===== config.mk =====
export PLATFORM = ihp-sg13g2
export DESIGN_NAME = muldiv_unit
export DESIGN_NICKNAME = d
export VERILOG_FILES = /design/src/rtl/muldiv_unit.sv
export SDC_FILE = /design/constraint.sdc
export NUM_CORES = 1
export LEC_CHECK = 0
export ABC_AREA = 1
export BUFFER_PORTS_ARGS = -buffer_cell sg13g2_buf_2
export CORE_ASPECT_RATIO = 1.75
export CORE_MARGIN = 35
export CORE_UTILIZATION = 43
export DETAILED_ROUTE_END_ITERATION = 10
export PLACE_DENSITY = 0.69
export SLEW_MARGIN = 10
export SYNTH_ARGS = -nofsm -noshare
export SYNTH_HDL_FRONTEND = slang
export SYNTH_SLANG_ARGS = --single-unit

===== constraint.sdc =====
create_clock -name clk_i -period 6 [get_ports clk_i]
set_input_delay 0.6 -clock clk_i [delete_from_list [all_inputs] [get_ports clk_i]]
set_output_delay 0.6 -clock clk_i [all_outputs]
set_load 0.005 [all_outputs]

===== src/rtl/muldiv_unit.sv =====
// muldiv_unit: iterative 32-bit multiply/divide unit with HI/LO registers.
// MULT/MULTU use radix-2 shift-add (LSB first); DIV/DIVU use restoring
// division (MSB first). Both run 32 iterations in CALC, then sign-fix in FIX.
// Build option: define MULDIV_DIV_EN to build the divide datapath; without it
// DIV/DIVU complete as 2-cycle no-ops that leave HI/LO untouched.
module muldiv_unit #(
  parameter int unsigned WIDTH = 32,
  parameter int unsigned CNT_W = 6
) (
  input  logic             clk_i,
  input  logic             rst_n,
  input  logic             start,
  input  logic [1:0]       op,
  input  logic [WIDTH-1:0] src1,
  input  logic [WIDTH-1:0] src2,
  input  logic             hi_we,
  input  logic             lo_we,
  input  logic [WIDTH-1:0] wdata,
  output logic             busy,
  output logic             done,
  output logic             div_zero,
  output logic [WIDTH-1:0] hi,
  output logic [WIDTH-1:0] lo
);

  localparam logic [1:0] S_IDLE = 2'd0;
  localparam logic [1:0] S_CALC = 2'd1;
  localparam logic [1:0] S_FIX  = 2'd2;

  localparam logic [CNT_W-1:0] LAST_ITER = CNT_W'(WIDTH - 1);

  logic [1:0]         state;
  logic [CNT_W-1:0]   cnt;
  logic [2*WIDTH-1:0] acc;
  logic [WIDTH-1:0]   a_q;
  logic [WIDTH-1:0]   b_q;
  logic               is_div_q;
  logic               neg_q;

  logic               is_signed;
  logic [WIDTH-1:0]   a_abs;
  logic [WIDTH-1:0]   b_abs;
  logic [WIDTH:0]     mul_sum;
  logic [2*WIDTH-1:0] mul_next;
  logic [2*WIDTH-1:0] prod_fix;

`ifdef MULDIV_DIV_EN
  logic               neg_r;
  logic [WIDTH:0]     rem_sh;
  logic [WIDTH:0]     rem_diff;
  logic               q_bit;
  logic [WIDTH-1:0]   rem_new;
  logic [2*WIDTH-1:0] div_next;
  logic [WIDTH-1:0]   quot_fix;
  logic [WIDTH-1:0]   rem_fix;
`endif

  assign busy = (state != S_IDLE);

  // Operand magnitudes at launch and the per-iteration / final datapaths.
  always_comb begin
    is_signed = ~op[0];
    a_abs     = (is_signed && src1[WIDTH-1]) ? -src1 : src1;
    b_abs     = (is_signed && src2[WIDTH-1]) ? -src2 : src2;
    // Add to the upper half, then shift the 65-bit {carry, acc} right by one.
    mul_sum   = {1'b0, acc[2*WIDTH-1:WIDTH]} + {1'b0, (b_q[0] ? a_q : '0)};
    mul_next  = {mul_sum, acc[WIDTH-1:1]};
    prod_fix  = neg_q ? -acc : acc;
`ifdef MULDIV_DIV_EN
    // Remainder sits in acc upper half; dividend bits enter from a_q's MSB.
    rem_sh    = {acc[2*WIDTH-1:WIDTH], a_q[WIDTH-1]};
    rem_diff  = rem_sh - {1'b0, b_q};
    q_bit     = (rem_sh >= {1'b0, b_q});
    rem_new   = q_bit ? rem_diff[WIDTH-1:0] : rem_sh[WIDTH-1:0];
    div_next  = {rem_new, acc[WIDTH-2:0], q_bit};
    quot_fix  = neg_q ? -acc[WIDTH-1:0] : acc[WIDTH-1:0];
    // With a zero divisor the remainder ends as |src1|, so re-applying the
    // dividend's sign reproduces src1 exactly for both DIV and DIVU.
    rem_fix   = neg_r ? -acc[2*WIDTH-1:WIDTH] : acc[2*WIDTH-1:WIDTH];
`endif
  end

  // Control FSM, iteration datapath and architectural HI/LO registers.
  always_ff @(posedge clk_i) begin
    if (!rst_n) begin
      state    <= S_IDLE;
      cnt      <= '0;
      acc      <= '0;
      a_q      <= '0;
      b_q      <= '0;
      is_div_q <= 1'b0;
      neg_q    <= 1'b0;
`ifdef MULDIV_DIV_EN
      neg_r    <= 1'b0;
`endif
      done     <= 1'b0;
      div_zero <= 1'b0;
      hi       <= '0;
      lo       <= '0;
    end else begin
      done     <= 1'b0;
      div_zero <= 1'b0;
      case (state)
        S_IDLE: begin
          if (start) begin
            is_div_q <= op[1];
            a_q      <= a_abs;
            b_q      <= b_abs;
            neg_q    <= is_signed & (src1[WIDTH-1] ^ src2[WIDTH-1]);
`ifdef MULDIV_DIV_EN
            neg_r    <= is_signed & src1[WIDTH-1];
            state    <= S_CALC;
`else
            state    <= op[1] ? S_FIX : S_CALC;
`endif
            cnt      <= '0;
            acc      <= '0;
          end else begin
            if (hi_we) hi <= wdata;
            if (lo_we) lo <= wdata;
          end
        end
        S_CALC: begin
`ifdef MULDIV_DIV_EN
          if (is_div_q) begin
            acc <= div_next;
            a_q <= a_q << 1;
          end else
`endif
          begin
            acc <= mul_next;
            b_q <= b_q >> 1;
          end
          cnt <= cnt + CNT_W'(1);
          if (cnt == LAST_ITER) state <= S_FIX;
        end
        S_FIX: begin
          state <= S_IDLE;
          done  <= 1'b1;
`ifdef MULDIV_DIV_EN
          if (is_div_q) begin
            hi <= rem_fix;
            if (b_q == '0) begin
              lo       <= '1;
              div_zero <= 1'b1;
            end else begin
              lo <= quot_fix;
            end
          end else
`else
          if (!is_div_q)
`endif
          begin
            hi <= prod_fix[2*WIDTH-1:WIDTH];
            lo <= prod_fix[WIDTH-1:0];
          end
        end
        default: state <= S_IDLE;
      endcase
    end
  end

endmodule


# After elaboration in Yosys (flattened, before gate mapping)
# Index checks and enable logic that the tools add are counted.
[word_totals] reg_bits=203 in_bits=103 out_inout_bits=67
[op_classes] addsub=5 n_eq_ne=9 n_mux=23 bitwise_logic=3 n_reduce_logical=11
[ops] operator="32-bit two-way mux" count=10
[ops] operator="32-bit one-hot mux with 2 select lines" count=3
[ops] operator="64-bit two-way mux" count=2
[ops] operator="64-bit one-hot mux with 2 select lines" count=1
[ops] operator="32-bit negation" count=2
[ops] operator="64-bit negation" count=1
[ops] operator="32-bit by 32-bit adder with 33-bit output" count=1
[ops] operator="2-bit inequality test (second input constant)" count=6
[ops] operator="6-bit one-hot mux with 2 select lines" count=1
[ops] operator="4-bit AND reduction" count=2
[ops] operator="6-bit by 1-bit adder with 6-bit output (second input constant)" count=1
[ops] operator="6-bit by 5-bit == test with 1-bit output (second input constant)" count=1
[ops] operator="2-bit two-way mux" count=3
[ops] operator="6-bit two-way mux" count=1
[ops] operator="2-bit AND reduction" count=3
[ops] operator="2-bit nonzero test" count=3
[ops] operator="2-bit one-hot mux with 2 select lines" count=1
[ops] operator="2-bit by 1-bit == test with 1-bit output (second input constant)" count=1
[ops] operator="2-bit == test (second input constant)" count=1
[ops] operator="1-bit logical AND" count=2
[ops] operator="2-bit logical NOT" count=1
[ops] operator="1-bit bitwise AND" count=1
[ops] operator="1-bit two-way mux" count=1
[ops] operator="1-bit NOT" count=1
[ops] operator="1-bit bitwise XOR" count=1

# Depth between registers and ports, before layout
# Gate-level depths: netlist of run 1.
[logic_depth] depth_word=5 depth_mapped=36 ltp_nobuf=34

# Least setup slack after synthesis of run 1
# Ideal clock, no wire load.
[synth_path] kind="input to register" startpoint="in src1[0]" endpoint="reg a_q[31]" arrival_time_ns=3.038 path_slack_ns=2.835 cell_stages=28 path_buffers=0 cell_sequence="inv_1 -> nand3b_1 -> nand2b_1 -> nor4_1 -> nand3b_1 -> nor2_1 -> inv_1 -> nor3_1 -> nand2b_1 -> nor2_1 -> inv_1 -> nor2_1 -> inv_1 -> nor3_1 -> nand3b_1 -> nor2_1 -> inv_1 -> nor2_1 -> inv_1 -> nor3_1 -> nand2b_1 -> nor2_1 -> nand2b_1 -> nor2_1 -> nand3b_1 -> o21ai_1 -> nand3_1 -> a21oi_1"
[synth_between] elab_chain_cells=2
[synth_rtl] item="start, declared" line_no="14" source="input logic [WIDTH-1:0] src1,"
[synth_rtl] item="32-bit negation" line_no="63" source="a_abs = (is_signed && src1[WIDTH-1]) ? -src1 : src1;"
[synth_rtl] item="32-bit two-way mux" line_no="63"
[synth_rtl] item="end signal, assigned" line_no="107" source="a_q <= a_abs;"
[synth_rtl] item="end, declared" line_no="35" source="logic [WIDTH-1:0] a_q;"
# Every way passes these cells.
# A chain may end at the register's enable or synchronous reset.

# Worst setup path in the final report of run 1
[layout_path] startpoint="reg acc[1]" endpoint="reg hi[29]"
[layout_between] elab_chain_cells=4
[layout_rtl] item="start, declared" line_no="34" source="logic [2*WIDTH-1:0] acc;"
[layout_rtl] item="start signal, assigned" line_no="131" source="acc <= mul_next;"
[layout_rtl] item="64-bit negation" line_no="68" source="prod_fix = neg_q ? -acc : acc;"
[layout_rtl] item="64-bit two-way mux" line_no="68"
[layout_rtl] item="32-bit two-way mux" line_no="151" source="if (!is_div_q)"
[layout_rtl] item="32-bit one-hot mux with 2 select lines" line_no="103" source="case (state)"
[layout_rtl] item="end signal, assigned" line_no="119" source="if (hi_we) hi <= wdata;"
[layout_rtl] item="end signal, assigned" line_no="154" source="hi <= prod_fix[2*WIDTH-1:WIDTH];"
[layout_rtl] item="end, declared" line_no="22" source="output logic [WIDTH-1:0] hi,"
# Every way passes these cells. The select of a mux whose other input is x is not followed.

==> summary.txt, run 1 <==
Unique masters post-synth - 30
# resized after CTS - 0
Post-CTS setup buffers - 0
Sum Neg Setup Slack - 0 ns
Slew HR - 85.57%
Crit path required time - 6.12 ns
Worst hold path type - flop to flop
Inst Count DP - 2,160
Fin cells - 2,194
Metal2 Routed Length - 27.46 mm
Drt via density - 5.762
Largest family of logic cells by synthesized area - compound AO/OA/AOI/OAI gates
Metal4 routed WL - 1.357 mm
DR iter-0 viols - 567
Worst Max-Slew Pin Slew - 0.3619 ns
Top-area cell type share of the netlist area - 42.54%
Die area - 0.09320 mm²
Sequential cell area fraction in the yosys report - 42.54%
Mapped Area - 0.02338 mm²
DRC - 0
First-pass GRT wire length - 79.91 mm
Total CTS buffers - 31
Data arrival, critical path - 4.10 ns
GRT Overall Usage - 7.149%
DRT Pass-1 Iters - 5
Element type at the critical path end - flop
Routed vias - 12,640
Min Tclk post-route - 3.975 ns
Core Region - 0.05327 mm²
Status - finished, final reports clean
Gpl congestion - 0.5515
Die height - 378.5 µm
CTS tree - done
# hold bufs at CTS - 0
Final nets - 2,296
Initial Util - 43.89%
Top-count cell post-synth - a21oi_1
Metal3 Routed Length - 23.08 mm
Crit-path max cell delay - 0.32 ns
LEAKAGE - 1690 nW
Max Fclk - 0.2516 GHz
PD cells - 131.5 mW/mm²
Tapcell Cnt - 0
Slowest-stage cell, CP - nand3_1
Antenna cells - 0
Worst VDD drop - 0.002486 V
Root Driver - buf_16
Overflow after GRT - 0
Crit start category - flop
Top cells by count, synth - a21oi_1, o21ai_1, dfrbpq_1
Die width - 246.3 µm
Simple-Gate Fraction of Synth Area - 20.65%
Worst-Skew Late Latency - 0.25 ns
IO Count - 170
Leading area contributor after synthesis - dfrbpq_1
Port Buffers - 168
Total Wirelength - 51.89 mm
Share of cells above drive strength 1 - 9.982%
Largest cells by area after synthesis - dfrbpq_1, a21oi_1, o21ai_1
Worst Path Class, Setup - flop to flop
Register bit total from synthesis - 203
RSZ-0062 raised after global routing - no
Multiplexer share of the synthesized area - 0%
Max-cap violations - 0
Hpwl dp - 42.82 mm
Max-fanout violation count - 0
Clock Tree Buf Depth - 3
Primary FF master, synth - dfrbpq_1
Synth Area per Inst - 13.20 µm²
Clock slew at reported path FFs - 0.03 ns
Synth warn - 1
Final hold violation count - 0
Final Max Tran Viols - 0
Area Overhead vs Synth - 19.91%
XOR/XNOR Fraction of Synth Area - 2.856%
Antenna-violating nets left - 0
Crit path max fanout - 5
Clk sinks - 203
Worst Skew - 0.006715 ns
Tcrit/Tclk final - 66.25%
Post-DR wirelength/cell - 23.65 µm
Setup-failing EPs final - 0
FILL cells - 3,181
H-tree Lvls - 2
Mapped Cells - 1,771
Antenna violations before repair - 0
CP Cell Sequence - nor2_2 > nand4_1 > nor2_2 > nand2_2 > nor2_2 > nand3_1 > nor3_2 > nand2_2 > nor2_2 > nand2_2 > nor3_2 > nand4_1 > nor3_2 > nand3_1 > nor3_2 > nand3_1 > nor3_2 > nand2_2 > nor2_2 > nand2_2 > o21ai_1 > a21oi_1 > nand3b_1 > a21oi_1
Share of the synthesized area in compound gates (AO/OA/AOI/OAI) - 26.28%
Vias in the first global route - 12,330
Largest net degree at the start of global routing - 9
Rows - 80
-- layout by cell type (no fill, tap or decap), drive strengths merged --
| master | synthesis | layout |
|---|---|---|
| a21oi | 374 | 374 |
| buf | 128 | 349 |
| o21ai | 257 | 257 |
| nand2 | 206 | 206 |
| dfrbpq | 203 | 203 |
| tiehi | 1 | 203 |
| inv | 153 | 153 |
| nor2 | 133 | 133 |
| nand3 | 76 | 76 |
| nand3b | 38 | 38 |
| nor3 | 37 | 37 |
| xnor2 | 34 | 34 |
| nor2b | 32 | 32 |
| a22oi | 32 | 32 |
| nand2b | 25 | 25 |
| xor2 | 12 | 12 |
| and3 | 9 | 9 |
| nor4 | 7 | 7 |
| and2 | 5 | 5 |
| a21o | 3 | 3 |
| a221oi | 2 | 2 |
| nand4 | 2 | 2 |
| or2 | 1 | 1 |
| tielo | 1 | 1 |
-- registers in the layout, summed over array words and instances, names as in the netlist --
register,cells
acc,64
a_q,32
b_q,32
hi,32
lo,32
cnt,6
state,2
done,1
is_div_q,1
neg_q,1
-- worst paths after layout --
kind	start	to	slack, ns	depth (start not counted)
setup / recovery	acc[1]	hi[29]	2.03	24
hold / removal	cnt[5]	cnt[5]	0.27	1
setup reg to reg	acc[1]	hi[29]	2.03	24
hold reg to reg	cnt[5]	cnt[5]	0.27	1
-- power breakdown --
group          switching [mW]  total (mW)  internal (mW)
Clock                   0.413        1.24          0.823
Combinational           0.282       0.437          0.154
Sequential             0.0398        2.01           1.97
-- logic make-up (layout without fill, tap and decap cells) --
| family | count (synthesis) | after routing |
|---|---|---|
| AO/OA/AOI/OAI | 668 | 668 |
| AND/OR/NAND/NOR | 571 | 571 |
| buffers and inverters | 281 | 502 |
| flip-flops | 203 | 203 |
| XOR/XNOR | 46 | 46 |
| other | 2 | 204 |
-- through the flow --
step	utilization, %	setup WS [ns]	power, mW	area [µm²]	hold slack [ns]
3_3_place_gp	49.73	2.203	2.451	26490	0.2642
5_1_grt	52.62	1.596	3.811	28030	0.2845
4_1_cts	52.62	2.033	3.702	28030	0.2693
6_report	52.62	2.025	3.685	28030	0.2694
3_5_place_dp	49.73	2.052	2.460	26490	0.2625
2_1_floorplan	-	2.835	2.279	24840	0.2472
-- metal layers --
| layer | global-route usage [%] | up-vias | part of all wire (%) |
|---|---|---|---|
| Metal5 | 0 | - | 0 |
| Metal4 | 0 | 0 | 2.6 |
| Metal3 | 11.29 | 242 | 44 |
| Metal2 | 17.94 | 5586 | 53 |
| Metal1 | - | 6813 | - |
-- final cells by class --
type / instances / area [µm²] / share of cell area [%]
clock buffers: 34 / 1542 / 5.502
inverters: 153 / 832.8 / 2.971
multi-input cells: 1285 / 11640 / 41.53
repair buffers: 315 / 2591 / 9.243
tie cells: 204 / 1481 / 5.282
flip-flops and latches: 203 / 9945 / 35.48
-- worst max-delay path, delay by kind of cell, from the launching register on --
kind             cells  cell delay, ns
AO/OA/AOI/OAI        3            0.49
flip-flops           1            0.21
AND/OR/NAND/NOR     21            3.14
Power figures use the tool's default switching activity.
==> run 2, diff against run 1 <==
--- a/config.mk
+++ b/config.mk
@@ -11,7 +11,7 @@
 export CORE_MARGIN = 35
 export CORE_UTILIZATION = 43
 export DETAILED_ROUTE_END_ITERATION = 10
-export PLACE_DENSITY = 0.69
+export PLACE_DENSITY = 0.71
 export SLEW_MARGIN = 10
 export SYNTH_ARGS = -nofsm -noshare
 export SYNTH_HDL_FRONTEND = slang
==> constraint.sdc (replaced) <==
create_clock -name clk_i -period 3.3 [get_ports clk_i]
set_input_delay 0.33 -clock clk_i [delete_from_list [all_inputs] [get_ports clk_i]]
set_output_delay 0.33 -clock clk_i [all_outputs]
set_load 0.005 [all_outputs]
==> summary.txt, run 2 (synthesis gave the netlist of run 1 again) <==
Final Max Tran Viols - 0
Uppermost layer routed - Metal4
P_int - 5.377 mW
Antenna cells - 0
Die height - 378.5 µm
DR iter-0 viols - 625
Worst VDD drop - 0.006030 V
Clock slew at reported path FFs - 0.02 ns
Setup-failing EPs final - 0
# hold bufs at CTS - 0
Final hold violation count - 0
Antenna violations before repair - 0
Worst Skew - 0.006082 ns
Vias in the first global route - 12,390
Worst Path Class, Setup - flop to flop
Most frequent cells in the layout - a21oi_1, o21ai_1, tiehi
DRT Pass-1 Iters - 4
Root Driver - buf_16
Area Overhead vs Synth - 22.13%
Worst-Skew Late Latency - 0.25 ns
Element type at the critical path end - flop
Post-DR wirelength/cell - 23.51 µm
Cell area after layout - 0.02855 mm²
Metal2 Routed Length - 28.23 mm
Sw frac - 19.86%
DP Area - 0.02674 mm²
Die width - 246.3 µm
Routed vias - 12,870
Min Tclk post-route - 3.144 ns
Place WS - -0.04316 ns
Crit start category - flop
Metal4 routed WL - 1.328 mm
Sw Pwr - 1.333 mW
Metal3 Routed Length - 23.09 mm
First-pass GRT wire length - 80.68 mm
Max-cap violations - 0
Gpl congestion - 0.5448
Overflow after GRT - 0
Rows - 80
Inst Count DP - 2,191
Share of cells above drive strength 1 - 11.48%
Slew HR - 79.20%
DRC - 0
Combinational share of power - 12.2%
FILL cells - 3,169
Sum Neg Setup Slack - 0 ns
H-tree Lvls - 2
Crit path max fanout - 5
Worst hold path type - flop to flop
CTS tree - done
Reg2reg start - acc[1]
GRT Overall Usage - 7.213%
Worst Max-Slew Pin Slew - 0.5216 ns
Final nets - 2,341
Largest register FFs - 64
Fin cells - 2,239
Clk sinks - 203
Layout Utilization - 53.60%
Crit path from - acc[1]
Total Wirelength - 52.65 mm
Max Fclk - 0.3180 GHz
Drt via density - 5.750
Max-fanout violation count - 0
Port Buffers - 168
Hold path start - cnt[5]
Clock power share - 33.3%
Final setup margin - 0.1558 ns
LEAKAGE - 1661 nW
Status - finished, final reports clean
Tcrit/Tclk final - 95.28%
Register area - 0.009952 mm²
Register name with the most flops - acc
Sequential Power Share - 54.5%
Hpwl dp - 43.21 mm
Data arrival, critical path - 3.27 ns
Antenna-violating nets left - 0
Total CTS buffers - 31
Largest net degree at the start of global routing - 9
Core Region - 0.05327 mm²
Area of the multi-input gates - 0.01177 mm²
Die area - 0.09320 mm²
PD cells - 235.1 mW/mm²
IO Count - 170
RSZ-0062 raised after global routing - yes
Clock Tree Buf Depth - 3
Crit path required time - 3.43 ns
Tapcell Cnt - 0
Initial Util - 43.89%
Commonest non-fill, non-tap cell in the layout - a21oi_1
[run 2: through the flow]
step,power [mW],hold slack [ns]
finish,6.711,0.2774
global route,6.955,0.2394
CTS,6.732,0.2357
detailed placement,4.485,0.2648
global placement,4.464,0.2575
floorplan,4.143,0.2472
[run 2: critical path, stage by stage (launching register included)]
cell and delay, ns:
dfrbpq_2 0.19, nor2_2 0.06, nand4_1 0.17, nor2_2 0.12, nand2_2 0.07, nor2_2 0.07, nand3_1 0.13, nor3_2 0.12
nand2_2 0.09, nor2_2 0.08, nand2_2 0.08, nor3_2 0.09, nand4_1 0.18, nor3_2 0.12, nand3_1 0.13, nor3_2 0.17
nand3_1 0.12, buf_4 0.11, nor3_2 0.13, nand2_2 0.09, nor2_2 0.07, nand2_2 0.11, o21ai_1 0.11, buf_2 0.12
a21oi_1 0.07, nand3b_1 0.14, a21oi_1 0.08
[run 2: cell type report]
cell class,count,area share [%]
Inverter,153,2.968
Sequential cell,203,34.85
Multi-Input combinational cell,1285,41.21
Timing Repair Buffer,360,10.38
Clock buffer,34,5.401
Tie cell,204,5.185
[run 2: power groups by stage]
stage / clock network, mW / registers [mW] / logic (mW)
finish: 2.24 / 3.66 / 0.819
global route: 2.36 / 3.67 / 0.924
CTS: 2.27 / 3.66 / 0.808
detailed placement: 0 / 3.68 / 0.803
global placement: 0 / 3.68 / 0.788
floorplan: 0 / 3.66 / 0.481
[run 2: path summary, 6_finish.rpt]
path / slack [ns] / endpoint / cells past startpoint
worst max register to register: 0.16 / hi[29] / 26
worst min-delay path: 0.28 / cnt[5] / 1
worst min register to register: 0.28 / cnt[5] / 1
worst max-delay path: 0.16 / hi[29] / 26
[run 2: layer usage]
| metal | vias up | track usage (%) |
|---|---|---|
| Metal5 | - | 0 |
| Metal4 | 0 | 0 |
| Metal3 | 278 | 11.37 |
| Metal2 | 5700 | 18.13 |
| Metal1 | 6896 | - |
[run 2: timing repair]
action,in CTS,in global routing
setup endpoints to repair,0,31
hold endpoints to repair,0,0
resized for setup,0,34
setup buffers,0,15
==> run 3, diff against run 2 <==
--- a/config.mk
+++ b/config.mk
@@ -12,6 +12,7 @@
 export CORE_UTILIZATION = 43
 export DETAILED_ROUTE_END_ITERATION = 10
 export PLACE_DENSITY = 0.71
+export RECOVER_POWER = 100
 export SLEW_MARGIN = 10
 export SYNTH_ARGS = -nofsm -noshare
 export SYNTH_HDL_FRONTEND = slang
==> summary.txt, run 3 (synthesis gave the netlist of run 1 again) <==
Status - finished, final reports clean
Slew HR - 79.13%
Place WS - -0.04316 ns
Port Buffers - 168
Routed vias - 12,850
Slowest-stage cell, CP - dfrbpq_2
Commonest non-fill, non-tap cell in the layout - a21oi_1
CP delay by family, top - simple AND/OR/NAND/NOR gates
LEAKAGE - 1661 nW
Register area - 0.009952 mm²
Most frequent cells in the layout - a21oi_1, o21ai_1, buf_1
Worst Setup EP - hi[29]
RR Endpoint - hi[29]
Worst hold path type - flop to flop
Layout Utilization - 53.33%
Initial Util - 43.89%
Worst VDD drop - 0.006034 V
Tcrit/Tclk final - 95.55%
Worst Max-Slew Pin Slew - 0.5232 ns
Reg2Reg Setup Slack - 0.15 ns
Largest register FFs - 64
Post-DR wirelength/cell - 23.46 µm
DRC - 0
Antenna cells - 0
DRT Pass-1 Iters - 5
Largest net degree at the start of global routing - 9
Crit start category - flop
Worst-Skew Late Latency - 0.25 ns
Register name with the most flops - acc
Die width - 246.3 µm
Min Tclk post-route - 3.153 ns
Clock slew at reported path FFs - 0.02 ns
Critical path buffer and inverter count - 2
PD cells - 235.5 mW/mm²
Worst Path Class, Setup - flop to flop
Critical Path Stages - 26
Worst reg2reg path depth - 26
Hpwl dp - 43.21 mm
Area of the multi-input gates - 0.01175 mm²
First-pass GRT wire length - 80.68 mm
Setup-failing EPs final - 0
Clock Tree Buf Depth - 3
Gpl congestion - 0.5448
FILL cells - 3,202
Fin cells - 2,239
Antenna-violating nets left - 0
Final hold violation count - 0
Final Max Tran Viols - 0
Total CTS buffers - 31
Vias in the first global route - 12,390
Core Region - 0.05327 mm²
Inst Count DP - 2,191
H-tree Lvls - 2
Hold slack final - 0.2781 ns
Crit path max fanout - 5
Share of cells above drive strength 1 - 8.263%
Crit path required time - 3.43 ns
Crit path from - acc[1]
Drt via density - 5.739
Total Wirelength - 52.53 mm
Element type at the critical path end - flop
Overflow after GRT - 0
Clk sinks - 203
CTS tree - done
Reg2reg start - acc[1]
Crit-path max cell delay - 0.19 ns
Rows - 80
Worst Skew - 0.007621 ns
Final nets - 2,341
Max-fanout violation count - 0
IO Count - 170
Tapcell Cnt - 0
Die height - 378.5 µm
GRT Overall Usage - 7.213%
RSZ-0062 raised after global routing - yes
Area Overhead vs Synth - 21.52%
Max-cap violations - 0
Root Driver - buf_16
Hold path start - cnt[5]
Data arrival, critical path - 3.28 ns
Sum Neg Setup Slack - 0 ns
Max Fclk - 0.3171 GHz
Antenna violations before repair - 0
Final setup margin - 0.1467 ns
Die area - 0.09320 mm²
DR iter-0 viols - 572
==> run 3: report_power, final <==
part	switching (mW)	internal, mW	total (mW)
logic	0.522	0.276	0.798
clock network	0.738	1.50	2.24
registers	0.0709	3.58	3.65
total	1.33	5.36	6.69
==> run 3: how the worst min path moves through the flow <==
stage | endpoint | slack (ns) | cells after the start
after global placement | cnt[5] | 0.26 | 1
after global routing | a_q[31] | 0.24 | 3
after CTS | a_q[31] | 0.24 | 3
after floorplan | cnt[5] | 0.25 | 1
final | cnt[5] | 0.28 | 1
after detailed placement | cnt[5] | 0.26 | 1
==> run 3: worst reg2reg max path, stage delays in order, from the launching register on <==
cell and delay [ns]:
dfrbpq_2 0.19, nor2_2 0.06, nand4_1 0.17, nor2_2 0.12, nand2_2 0.07, nor2_2 0.07
nand3_1 0.13, nor3_2 0.12, nand2_2 0.09, nor2_2 0.08, nand2_2 0.08, nor3_2 0.09
nand4_1 0.17, nor3_2 0.13, nand3_1 0.13, nor3_2 0.17, nand3_1 0.12, buf_4 0.11
nor3_2 0.13, nand2_2 0.09, nor2_2 0.07, nand2_2 0.11, o21ai_1 0.11, buf_2 0.12
a21oi_1 0.07, nand3b_1 0.14, a21oi_1 0.08
==> run 3: per-layer routing <==
| layer | global-route usage [%] | wire length (µm) |
|---|---|---|
| Metal2 | 18.13 | 28280 |
| Metal3 | 11.37 | 23010 |
| Metal4 | 0 | 1238 |
| Metal5 | 0 | 7 |
==> run 3: final cells by class <==
class                   count  share of cell area (%)
multi-input cells        1285                   41.36
flip-flops and latches    203                   35.03
repair buffers            360                   9.988
clock buffers              34                   5.429
tie cells                 204                   5.211
inverters                 153                   2.982
==> run 3: what timing repair did <==
| item | 4_1_cts | 5_1_grt |
|---|---|---|
| hold buffers | 0 | 0 |
| endpoints found under the setup margin | 0 | 31 |
| setup buffers | 0 | 15 |
| gates resized for setup | 0 | 34 |
==> run 3: stage by stage <==
step,power (mW),cell area (µm²)
6_report,6.690,28410
3_3_place_gp,4.464,26740
3_5_place_dp,4.485,26740
5_1_grt,6.933,28410
4_1_cts,6.732,28280
2_1_floorplan,4.143,24840
